**src/rtl/demux1to4_reg.sv**
```systemverilog
// Registered 1-to-4 stream demultiplexer: one valid/ready input steered by i_sel
// into four single-entry buffers, each with its own valid/ready drain port and drain counter.
module demux1to4_reg #(
    parameter int n  = 32,
    parameter int CW = 8
) (
    input  logic          i_clk,
    input  logic          i_rst,
    input  logic          i_valid,
    output logic          o_ready,
    input  logic [1:0]    i_sel,
    input  logic [n-1:0]  i_data,
    output logic          o_valid0,
    output logic          o_valid1,
    output logic          o_valid2,
    output logic          o_valid3,
    input  logic          i_ready0,
    input  logic          i_ready1,
    input  logic          i_ready2,
    input  logic          i_ready3,
    output logic [n-1:0]  o_data0,
    output logic [n-1:0]  o_data1,
    output logic [n-1:0]  o_data2,
    output logic [n-1:0]  o_data3,
    output logic [CW-1:0] o_cnt0,
    output logic [CW-1:0] o_cnt1,
    output logic [CW-1:0] o_cnt2,
    output logic [CW-1:0] o_cnt3
);

    logic [3:0]           ready_vec;
    logic [3:0]           valid_vec;
    logic [3:0][n-1:0]    data_vec;
    logic [3:0][CW-1:0]   cnt_vec;
    logic                 accept;

    assign ready_vec = {i_ready3, i_ready2, i_ready1, i_ready0};

    // A full buffer still accepts when it drains on the same edge, giving 1 word/cycle per channel.
    assign o_ready = ~valid_vec[i_sel] | ready_vec[i_sel];
    assign accept  = i_valid & o_ready;

    generate
        for (genvar gi = 0; gi < 4; gi++) begin : g_ch
            logic          valid_q, valid_d;
            logic [n-1:0]  data_q,  data_d;
            logic [CW-1:0] cnt_q,   cnt_d;
            logic          drain;
            logic          take;

            always_comb begin
                drain   = valid_q & ready_vec[gi];
                take    = accept & (i_sel == 2'(gi));
                valid_d = take | (valid_q & ~drain);
                data_d  = take ? i_data : data_q;
                cnt_d   = drain ? cnt_q + CW'(1) : cnt_q;
            end

            always_ff @(posedge i_clk or posedge i_rst) begin
                if (i_rst) begin
                    valid_q <= 1'b0;
                    data_q  <= '0;
                    cnt_q   <= '0;
                end else begin
                    valid_q <= valid_d;
                    data_q  <= data_d;
                    cnt_q   <= cnt_d;
                end
            end

            assign valid_vec[gi] = valid_q;
            assign data_vec[gi]  = data_q;
            assign cnt_vec[gi]   = cnt_q;
        end
    endgenerate

    assign o_valid0 = valid_vec[0];
    assign o_valid1 = valid_vec[1];
    assign o_valid2 = valid_vec[2];
    assign o_valid3 = valid_vec[3];
    assign o_data0  = data_vec[0];
    assign o_data1  = data_vec[1];
    assign o_data2  = data_vec[2];
    assign o_data3  = data_vec[3];
    assign o_cnt0   = cnt_vec[0];
    assign o_cnt1   = cnt_vec[1];
    assign o_cnt2   = cnt_vec[2];
    assign o_cnt3   = cnt_vec[3];

endmodule

```
**config.mk**
```make
export PLATFORM = ihp-sg13g2
export DESIGN_NAME = demux1to4_reg
export DESIGN_NICKNAME = d
export VERILOG_FILES = /design/src/rtl/demux1to4_reg.sv
export SDC_FILE = /design/constraint.sdc
export NUM_CORES = 1
export LEC_CHECK = 0
export ABC_CLOCK_PERIOD_IN_PS = 6800
export BUFFER_PORTS_ARGS = -buffer_cell sg13g2_buf_2
export CORE_AREA = 18 18 168 171
export DETAILED_ROUTE_END_ITERATION = 10
export DIE_AREA = 0 0 186 189
export PLACE_DENSITY = 0.95
export SYNTH_ARGS = -nofsm -noshare
export SYNTH_HDL_FRONTEND = slang
export SYNTH_SLANG_ARGS = --single-unit
```
**constraint.sdc**
```tcl
create_clock -name i_clk -period 6.8 [get_ports i_clk]
set_clock_uncertainty 0.2 [all_clocks]
set_input_delay 0 -clock i_clk [delete_from_list [all_inputs] [get_ports i_clk]]
set_output_delay 0 -clock i_clk [all_outputs]
set_load 0.03 [all_outputs]
```
==> impl_metrics.toml, run 1 <==
[power_and_ir_drop]
total_leakage_power_nw = 575
comb_power_share = 0.173
power_density_nw_per_um2 = 201
worst_ir_drop_vdd_uv = 2140
p_int_mw = 2.49
switching_share = 0.232
seq_power_share = 0.514
p_sw_uw = 754
clkPwrFrac = 0.313

[placed_design]
dp_slack_ps = 4940
hpwl_mm = 18.9
place_congestion = 0.555
port_buffers = 205

[grt]
grt_usage = 0.102
grt_max_degree = 17
grt_pass1_vias = 4947
grt_pass1_wl_mm = 39.9
grt.overflow.total = 0
antenna_found_initial = 0

[worst_setup_path]
reg2reg_depth = 6
rrSetupSlack_ps = 4920
critPathArrivalTime_ps = 1930
crit_path_max_fanout = 8
end_kind = "flip-flop"
critical_path_required_ps = 6840
setup.worst_path.start = "o_valid2$_DFF_PP0_"
worstSetupStartpointType = "flip-flop"
endpoint = "o_data2[15]$_DFFE_PP0P_"
rr_endpoint = "o_data2[15]$_DFFE_PP0P_"
r2r-start = "o_valid2$_DFF_PP0_"
critical_path_class = "flip-flop to flip-flop"

[route]
vias_per_cell = 6.31
drt-metal2-wl_mm = 15.1
avgRoutedWirePerCell_microns = 36.2
antenna_left = 0
dr.pass1.iters = 4
vias = 4728
drc = 0
route.metal3.wl_mm = 11.0
wl_metal4_microns = 973
wl_mm = 27.1
drt-initial-drc-count = 320

[yosys]
synth_fp_nets = 447
synthXorXnorAreaFrac = 0.0384
syn_area_per_cell_sq_um = 29.8
synth_comb_area_leader = "multiplexers"
syn-cell-area_sq_um = 12100
synth_mux_area_frac = 0.195
yosysUniqueCellTypes = 20
synth_compound_area_frac = 0.00300
synthSimpleGateAreaFrac = 0.0442
ys_ff_latch = 164
synth_seq_area_share = 0.664
yosys_warnings = 1
syn_inst = 406
synth_flop_cell = "dfrbpq_1"

[floorplan]
num_tap_cells = 0
die_area_sq_um = 35200
die_height_microns = 189
pin_count = 206
start_util = 0.535
die_w_microns = 186
coreArea_sq_um = 22600
rows = 40

[cts]
clk_path_buf_depth = 3
cts.reportedPaths.clkPinSlew_ps = 30
clock_latency_ps = 370
postCtsSetupBuffers = 0
cts_buffers = 49
cts_tree = "built"
clock-sinks = 164
clock-root-buffer = "buf_8"
cts.htree.levels = 5

[flow_run]
maxCapViolCount = 0

[timing]
slew_violations = 0
fanout_violations = 1
max_freq_ghz = 0.531
slew_headroom = 0.876
worst_slack_ps = 4920
fin_tns_setup_ps = 0
hold_slack_ps = 17.4
worstMarginPinSlew_ps = 311
rsz0062_at_grt = "false"
post-route-period-util = 0.277
setup_violations = 0
layout_min_cycle_time_ps = 1880
hold_viol = 0

[finish]
fillCellCount = 852
final_layout_size_suffix_gt1_frac = 0.346
antenna_cells = 0
fin_util = 0.713
area_delta_synth_final_pct = 33.3
nNetsFinal = 788

[status]
violations = "max-fanout violations"
status = "finished, violations left"

[hold_path]
holdCritStartpoint = "i_data[20]"
whs_path_depth = 3
holdCritPathClass = "primary input to flip-flop"
==> sequential cells by signal, summed over array words and instances, names as in the netlist, 8 cells and up <==
name	count
o_cnt0	8
o_cnt1	8
o_cnt2	8
o_cnt3	8
o_data0	32
o_data1	32
o_data2	32
o_data3	32
==> worst max-delay path, cell delays in order (launching register included) <==
cell,delay (ps)
dfrbpq_1,220
nand2b_2,70
and4_1,250
buf_1,240
buf_1,270
buf_1,280
mux2_1,220
==> layout make-up <==
| class | instances | area (sq um) | area share |
|---|---|---|---|
| sequential | 164 | 8030 | 0.498 |
| multi-input combinational | 220 | 3400 | 0.210 |
| timing repair buffer | 306 | 3150 | 0.195 |
| clock buffer | 49 | 1500 | 0.0932 |
| inverter | 6 | 34.5 | 0.00214 |
| clock inverter | 4 | 21.8 | 0.00135 |
==> how the worst min path moves through the flow <==
stage                              end  slack [ps]
6_report       o_data2[20]$_DFFE_PP0P_          20
4_1_cts        o_data2[20]$_DFFE_PP0P_         0.2
3_3_place_gp        o_valid2$_DFF_PP0_         -20
5_1_grt        o_data2[20]$_DFFE_PP0P_           2
3_5_place_dp        o_valid2$_DFF_PP0_         -20
2_1_floorplan       o_valid2$_DFF_PP0_        -120
==> Yosys cell counts, types with 5 or more instances <==
cell type    n  area [sq um]
buf_16      12           544
xor2_1       8           116
dfrbpq_1   164          8030
nand2_1     13          94.3
mux2_1     128          2320
xnor2_1     24           348
nand3_1     12           109
nor3_1       8          72.6
inv_1        5          27.2
and4_1       6          87.1
==> what timing repair did <==
action	4_1_cts	5_1_grt
hold endpoints to repair	168	0
hold buffers	61	0
resized for setup	0	0
==> stage by stage <==
stage,cell area (sq um),power [mW],instances
floorplan,12100,1.99,406
finish,16100,3.25,749
global route,16100,3.34,749
CTS,16100,3.24,749
global placement,13600,2.18,635
detailed placement,13600,2.21,635
==> kinds of logic (layout without fill, tap and decap cells) <==
logic type      after synthesis  after routing
compound gates                4              4
xor+xnor                     32             32
buf+inv                      22            365
flops                       164            164
mux                         129            129
simple gates                 55             55
==> cells in the final DEF, fill, tap and decap left out, drive strengths merged, types with 2 or more instances in the layout <==
master,instances
and3,2
dfrbpq,164
inv,10
nor2,4
and4,6
o21ai,4
dlygate4sd3,61
buf,294
xor2,8
nand3,12
nand2,13
mux2,128
nand2b,5
nor3,8
xnor2,24
nand4,4
==> metal layers <==
metal,track usage,up-vias,share of wire
Metal2,0.270,2318,0.56
Metal5,0,-,0
Metal1,-,2253,-
Metal3,0.147,157,0.41
Metal4,0.00398,0,0.036
==> power groups by stage <==
stage | Clock (mW) | Combinational [mW] | Sequential (mW)
after CTS | 1.02 | 0.560 | 1.67
after global placement | 0 | 0.523 | 1.66
final | 1.02 | 0.562 | 1.67
after global routing | 1.06 | 0.590 | 1.69
after floorplan | 0 | 0.140 | 1.85
after detailed placement | 0 | 0.535 | 1.67
Note: power is estimated with default switching activity, not from simulation.
==> run 2, diff against run 1 <==
==> config.mk (replaced) <==
export PLATFORM = ihp-sg13g2
export DESIGN_NAME = demux1to4_reg
export DESIGN_NICKNAME = d
export VERILOG_FILES = /design/src/rtl/demux1to4_reg.sv
export SDC_FILE = /design/constraint.sdc
export NUM_CORES = 1
export LEC_CHECK = 0
export ABC_CLOCK_PERIOD_IN_PS = 1800
export BUFFER_PORTS_ARGS = -buffer_cell sg13g2_buf_2
export CORE_AREA = 18 18 172 175
export DETAILED_ROUTE_END_ITERATION = 10
export DIE_AREA = 0 0 190 193
export PLACE_DENSITY = 0.93
export SYNTH_ARGS = -nofsm -noshare
export SYNTH_HDL_FRONTEND = slang
export SYNTH_SLANG_ARGS = --single-unit
==> constraint.sdc (replaced) <==
create_clock -name i_clk -period 1.8 [get_ports i_clk]
set_clock_uncertainty 0.2 [all_clocks]
set_input_delay 0 -clock i_clk [delete_from_list [all_inputs] [get_ports i_clk]]
set_output_delay 0 -clock i_clk [all_outputs]
set_load 0.03 [all_outputs]
==> run 2 against run 1 <==
Effect of this change:
- the flow still finishes with violations (max-fanout violations)
- global-route usage shrank 0.26 points
- non-clock buffer count grew 11
- via count shrank 0.15%
- final cell count grew 1.5%
- clock power grew to 3.8 times the previous value
- die area grew 4.3%
- worst setup slack lost 4800 ps
- worst hold slack gained 2.3 ps
- routed wire length grew 1.3%
- first-iteration DRC count grew 28%
- combinational power grew to 3.8 times the previous value
- power grew to 3.8 times the previous value
- largest cell class unchanged
- largest power group unchanged
==> impl_metrics.toml, run 2 (synthesis results as in run 1) <==
[cts]
postCtsSetupBuffers = 0
ctsResizeCount = 0
clock-sinks = 164
cts.htree.levels = 5
cts_tree = "built"
clock-root-buffer = "buf_8"
clk_path_buf_depth = 3
cts.reportedPaths.clkPinSlew_ps = 30
clock_latency_ps = 370
cts_buffers = 49

[power_and_ir_drop]
total_leakage_power_nw = 638
power_density_nw_per_um2 = 752
worst_ir_drop_vdd_uv = 15500

[route]
drc = 0
vias_per_cell = 6.21
vias = 4721
antenna_left = 0
dr.pass1.iters = 4
wl_mm = 27.4
drt-initial-drc-count = 410
avgRoutedWirePerCell_microns = 36.1

[floorplan]
coreArea_sq_um = 23800
pin_count = 206
die_w_microns = 190
rows = 41
start_util = 0.508
num_tap_cells = 0
die_height_microns = 193
die_area_sq_um = 36700

[grt]
grt_usage = 0.0995
grt_pass1_wl_mm = 40.5
grt.overflow.total = 0
grt_max_degree = 17
antenna_found_initial = 0
grt_pass1_vias = 5003

[finish]
area_delta_synth_final_pct = 35.0
mostFrequentLayoutCells = "210 x buf_2, 164 x dfrbpq_1, 128 x mux2_1, 63 x dlygate4sd3_1"
final_layout_size_suffix_gt1_frac = 0.357
fillCellCount = 941
antenna_cells = 0
multi_input_area_sq_um = 3400
nNetsFinal = 799
final_cell_count_no_fill = 760
final_common_cell = "buf_2"
fin_util = 0.686
regArea_sq_um = 8030

[flow_run]
maxCapViolCount = 0

[hold_path]
holdCritStartpoint = "i_data[9]"
min_to = "o_data3[9]$_DFFE_PP0P_"
holdCritPathClass = "primary input to flip-flop"
whs_path_depth = 3

[timing]
fin_tns_setup_ps = 0
setup_violations = 0
rsz0062_at_grt = "false"
slew_headroom = 0.881
fanout_violations = 1
post-route-period-util = 0.930
max_freq_ghz = 0.597
slew_violations = 0
layout_min_cycle_time_ps = 1670
hold_viol = 0
worstMarginPinSlew_ps = 298

[worst_setup_path]
worstSetupStartpointType = "primary input"
rrSetupSlack_ps = 250
critical_path_class = "primary input to flip-flop"
rr_endpoint = "o_data0[8]$_DFFE_PP0P_"
r2r-start = "o_valid0$_DFF_PP0_"
critical_path_required_ps = 1850
critPathArrivalTime_ps = 1730
crit_path_max_fanout = 4
reg2reg_depth = 4
end_kind = "flip-flop"

[status]
status = "finished, violations left"
violations = "max-fanout violations"

[placed_design]
placed_cells_incl_taps = 644
place_congestion = 0.586
hpwl_mm = 18.7
port_buffers = 205
-- run 2: cell count changes in the layout (fill, tap and decap cells not counted), sizes merged --
cell	delta
buf	+9
dlygate4sd3	+2
-- run 2: how the worst max path moves through the flow --
| stage | startpoint | endpoint | depth (start not counted) |
|---|---|---|---|
| 6_report | i_data[2] | o_data3[2]$_DFFE_PP0P_ | 6 |
| 3_3_place_gp | o_valid3$_DFF_PP0_ | o_data3[14]$_DFFE_PP0P_ | 5 |
| 2_1_floorplan | o_valid2$_DFF_PP0_ | o_data2[0]$_DFFE_PP0P_ | 5 |
| 3_5_place_dp | o_valid3$_DFF_PP0_ | o_data3[11]$_DFFE_PP0P_ | 5 |
| 5_1_grt | i_data[2] | o_data3[2]$_DFFE_PP0P_ | 6 |
| 4_1_cts | i_data[2] | o_data3[2]$_DFFE_PP0P_ | 6 |
-- run 2: area by class of cell --
class,instances,share of cell area
Clock buffer,49,0.0921
Clock inverter,4,0.00133
Inverter,6,0.00244
Multi-Input combinational cell,220,0.208
Sequential cell,164,0.492
Timing Repair Buffer,317,0.205
-- run 2: worst max-delay path, stage by stage --
cell           delay [ps]
dlygate4sd3_1         360
dlygate4sd3_1         390
buf_2                 100
dlygate4sd3_1         390
mux2_1                110
dlygate4sd3_1         370
-- run 2: stage by stage --
step	total power, mW	hold slack, ps	instance area [sq um]	setup slack [ps]
floorplan	7.47	-119	12100	660
global placement	8.26	-16.0	13800	431
detailed placement	8.34	-10.7	13800	372
CTS	12.3	0.298	16300	185
global route	12.7	3.81	16300	144
finish	12.3	19.8	16300	125
-- run 2: per-layer routing --
metal   wire (microns)  track usage  up-vias
Metal5               6            0        -
Metal4             957      0.00621        2
Metal3           10900        0.140      141
Metal2           15600        0.269     2304
Metal1               -            -     2274
-- run 2: timing repair --
item	4_1_cts	5_1_grt
hold buffers	59	4
endpoints found under the hold margin	199	8
endpoints found under the setup margin	0	0
-- run 2: power breakdown --
part | switching (mW) | internal (mW)
registers | 0.385 | 5.90
logic | 1.26 | 0.897
clock network | 1.19 | 2.64
==> run 3, diff against run 2 <==
==> config.mk (replaced) <==
export PLATFORM = ihp-sg13g2
export DESIGN_NAME = demux1to4_reg
export DESIGN_NICKNAME = d
export VERILOG_FILES = /design/src/rtl/demux1to4_reg.sv
export SDC_FILE = /design/constraint.sdc
export NUM_CORES = 1
export LEC_CHECK = 0
export ABC_CLOCK_PERIOD_IN_PS = 1350
export BUFFER_PORTS_ARGS = -buffer_cell sg13g2_buf_2
export CORE_AREA = 22 22 184 187
export DETAILED_ROUTE_END_ITERATION = 10
export DIE_AREA = 0 0 206 209
export GPL_TIMING_DRIVEN = 0
export PLACE_DENSITY = 0.89
export SYNTH_ARGS = -nofsm -noshare
export SYNTH_HDL_FRONTEND = slang
export SYNTH_SLANG_ARGS = --single-unit
==> constraint.sdc (replaced) <==
create_clock -name i_clk -period 1.35 [get_ports i_clk]
set_clock_uncertainty 0.2 [all_clocks]
set_input_delay 0 -clock i_clk [delete_from_list [all_inputs] [get_ports i_clk]]
set_output_delay 0 -clock i_clk [all_outputs]
set_load 0.03 [all_outputs]
==> run 3 against run 2 <==
Effect of this change:
- the flow still finishes with violations (max-fanout violations)
- critical endpoint is now o_data0[19]$_DFFE_PP0P_
- critical path depth fell by 1
- die area up 17%
- combinational power up 37%
==> impl_metrics.toml, run 3 (synthesis results as in run 1) <==
[finish]
final_layout_size_suffix_gt1_frac = 0.376
area_delta_synth_final_pct = 40.5
final_common_cell = "buf_2"
mostFrequentLayoutCells = "205 x buf_2, 162 x dfrbpq_1, 128 x mux2_1, 67 x dlygate4sd3_1, 37 x buf_8"
fillCellCount = 1090
fin_util = 0.647
antenna_cells = 0
nNetsFinal = 812
final_cell_count_no_fill = 773

[floorplan]
start_util = 0.460
die_height_microns = 209
die_w_microns = 206
num_tap_cells = 0
rows = 43
die_area_sq_um = 43100
pin_count = 206
coreArea_sq_um = 26300

[flow_run]
maxCapViolCount = 0

[cts]
clock-sinks = 164
clock_latency_ps = 370
cts_buffers = 49
cts_tree = "built"
cts.htree.levels = 5
clock-root-buffer = "buf_8"
clk_path_buf_depth = 3
cts.reportedPaths.clkPinSlew_ps = 30
postCtsSetupBuffers = 0

[route]
drt-metal2-wl_mm = 16.2
drc = 0
vias_per_cell = 5.99
route.metal3.wl_mm = 12.0
wl_metal4_microns = 593
dr.pass1.iters = 4
vias = 4633
drt-initial-drc-count = 259
antenna_left = 0
avgRoutedWirePerCell_microns = 37.3
wl_mm = 28.8

[timing]
rsz0062_at_grt = "false"
layout_min_cycle_time_ps = 1340
fin_tns_setup_ps = 0
hold_viol = 0
slew_violations = 0
worstMarginPinSlew_ps = 274
fanout_violations = 1
slew_headroom = 0.891
setup_violations = 0
max_freq_ghz = 0.746
post-route-period-util = 0.993
hold_slack_ps = 16.3

[hold_path]
holdCritPathClass = "primary input to flip-flop"

[worst_setup_path]
critical_path_class = "primary input to flip-flop"
critPathArrivalTime_ps = 1390
critical_path_required_ps = 1400
worstSetupStartpointType = "primary input"
end_kind = "flip-flop"
crit_path_max_fanout = 3

[status]
violations = "max-fanout violations"
status = "finished, violations left"

[grt]
antenna_found_initial = 0
grt.overflow.total = 0
grt_pass1_vias = 5046
grt_usage = 0.0886
grt_pass1_wl_mm = 42.3
grt_max_degree = 17

[placed_design]
port_buffers = 205
place_congestion = 0.585
placed_cells_incl_taps = 651
hpwl_mm = 20.6

[power_and_ir_drop]
power_density_nw_per_um2 = 967
p_total_mw = 16.4
total_leakage_power_nw = 772
worst_ir_drop_vdd_uv = 20700
[run 3: where the power goes]
group	switching, mW	total, mW	internal, mW
logic	1.71	2.96	1.25
clock network	1.59	5.11	3.52
registers	0.498	8.37	7.87
[run 3: routing by layer]
| layer | track usage | share of wire |
|---|---|---|
| Metal2 | 0.228 | 0.56 |
| Metal3 | 0.133 | 0.42 |
| Metal4 | 0.00354 | 0.021 |
| Metal5 | 0 | 0.0012 |
[run 3: layout make-up]
cell class | instances | area, sq um | share of cell area
Clock inverter | 4 | 21.8 | 0.00128
Buffer | 16 | 639 | 0.0376
Multi-Input combinational cell | 220 | 3400 | 0.200
Inverter | 6 | 39.9 | 0.00235
Clock buffer | 49 | 1500 | 0.0885
Timing Repair Buffer | 314 | 3360 | 0.198
Sequential cell | 164 | 8040 | 0.473
[run 3: repair_timing]
item	in CTS	in global routing
hold endpoints to repair	168	0
gates resized for setup	19	10
endpoints found under the setup margin	96	65
hold buffers	70	0
[run 3: per-stage QoR]
stage | instance area (sq um) | setup slack (ps)
floorplan | 12100 | 210
global placement | 14000 | -94.4
detailed placement | 14300 | -199
CTS | 17000 | 0.670
global route | 17000 | 9.83
finish | 17000 | 9.17
[run 3: worst max-delay path, stage by stage]
cell and delay, ps:
dlygate4sd3_1 380, dlygate4sd3_1 400, buf_2 90, dlygate4sd3_1 400, mux2_1 120
[run 3: path summary, 6_finish.rpt]
| path | start | end | slack [ps] | cells past startpoint |
|---|---|---|---|---|
| max reg2reg | o_valid0$_DFF_PP0_ | o_data0[9]$_DFFE_PP0P_ | 50 | 6 |
| min | i_data[11] | o_data0[11]$_DFFE_PP0P_ | 20 | 3 |
| max | i_data[19] | o_data0[19]$_DFFE_PP0P_ | 9 | 5 |
| max in group asynchronous | i_rst | o_data1[17]$_DFFE_PP0P_ | 210 | 7 |
| min in group asynchronous | i_rst | o_data1[27]$_DFFE_PP0P_ | 70 | 4 |
| min reg2reg | o_cnt0[7]$_DFFE_PP0P_ | o_cnt0[7]$_DFFE_PP0P_ | 90 | 1 |
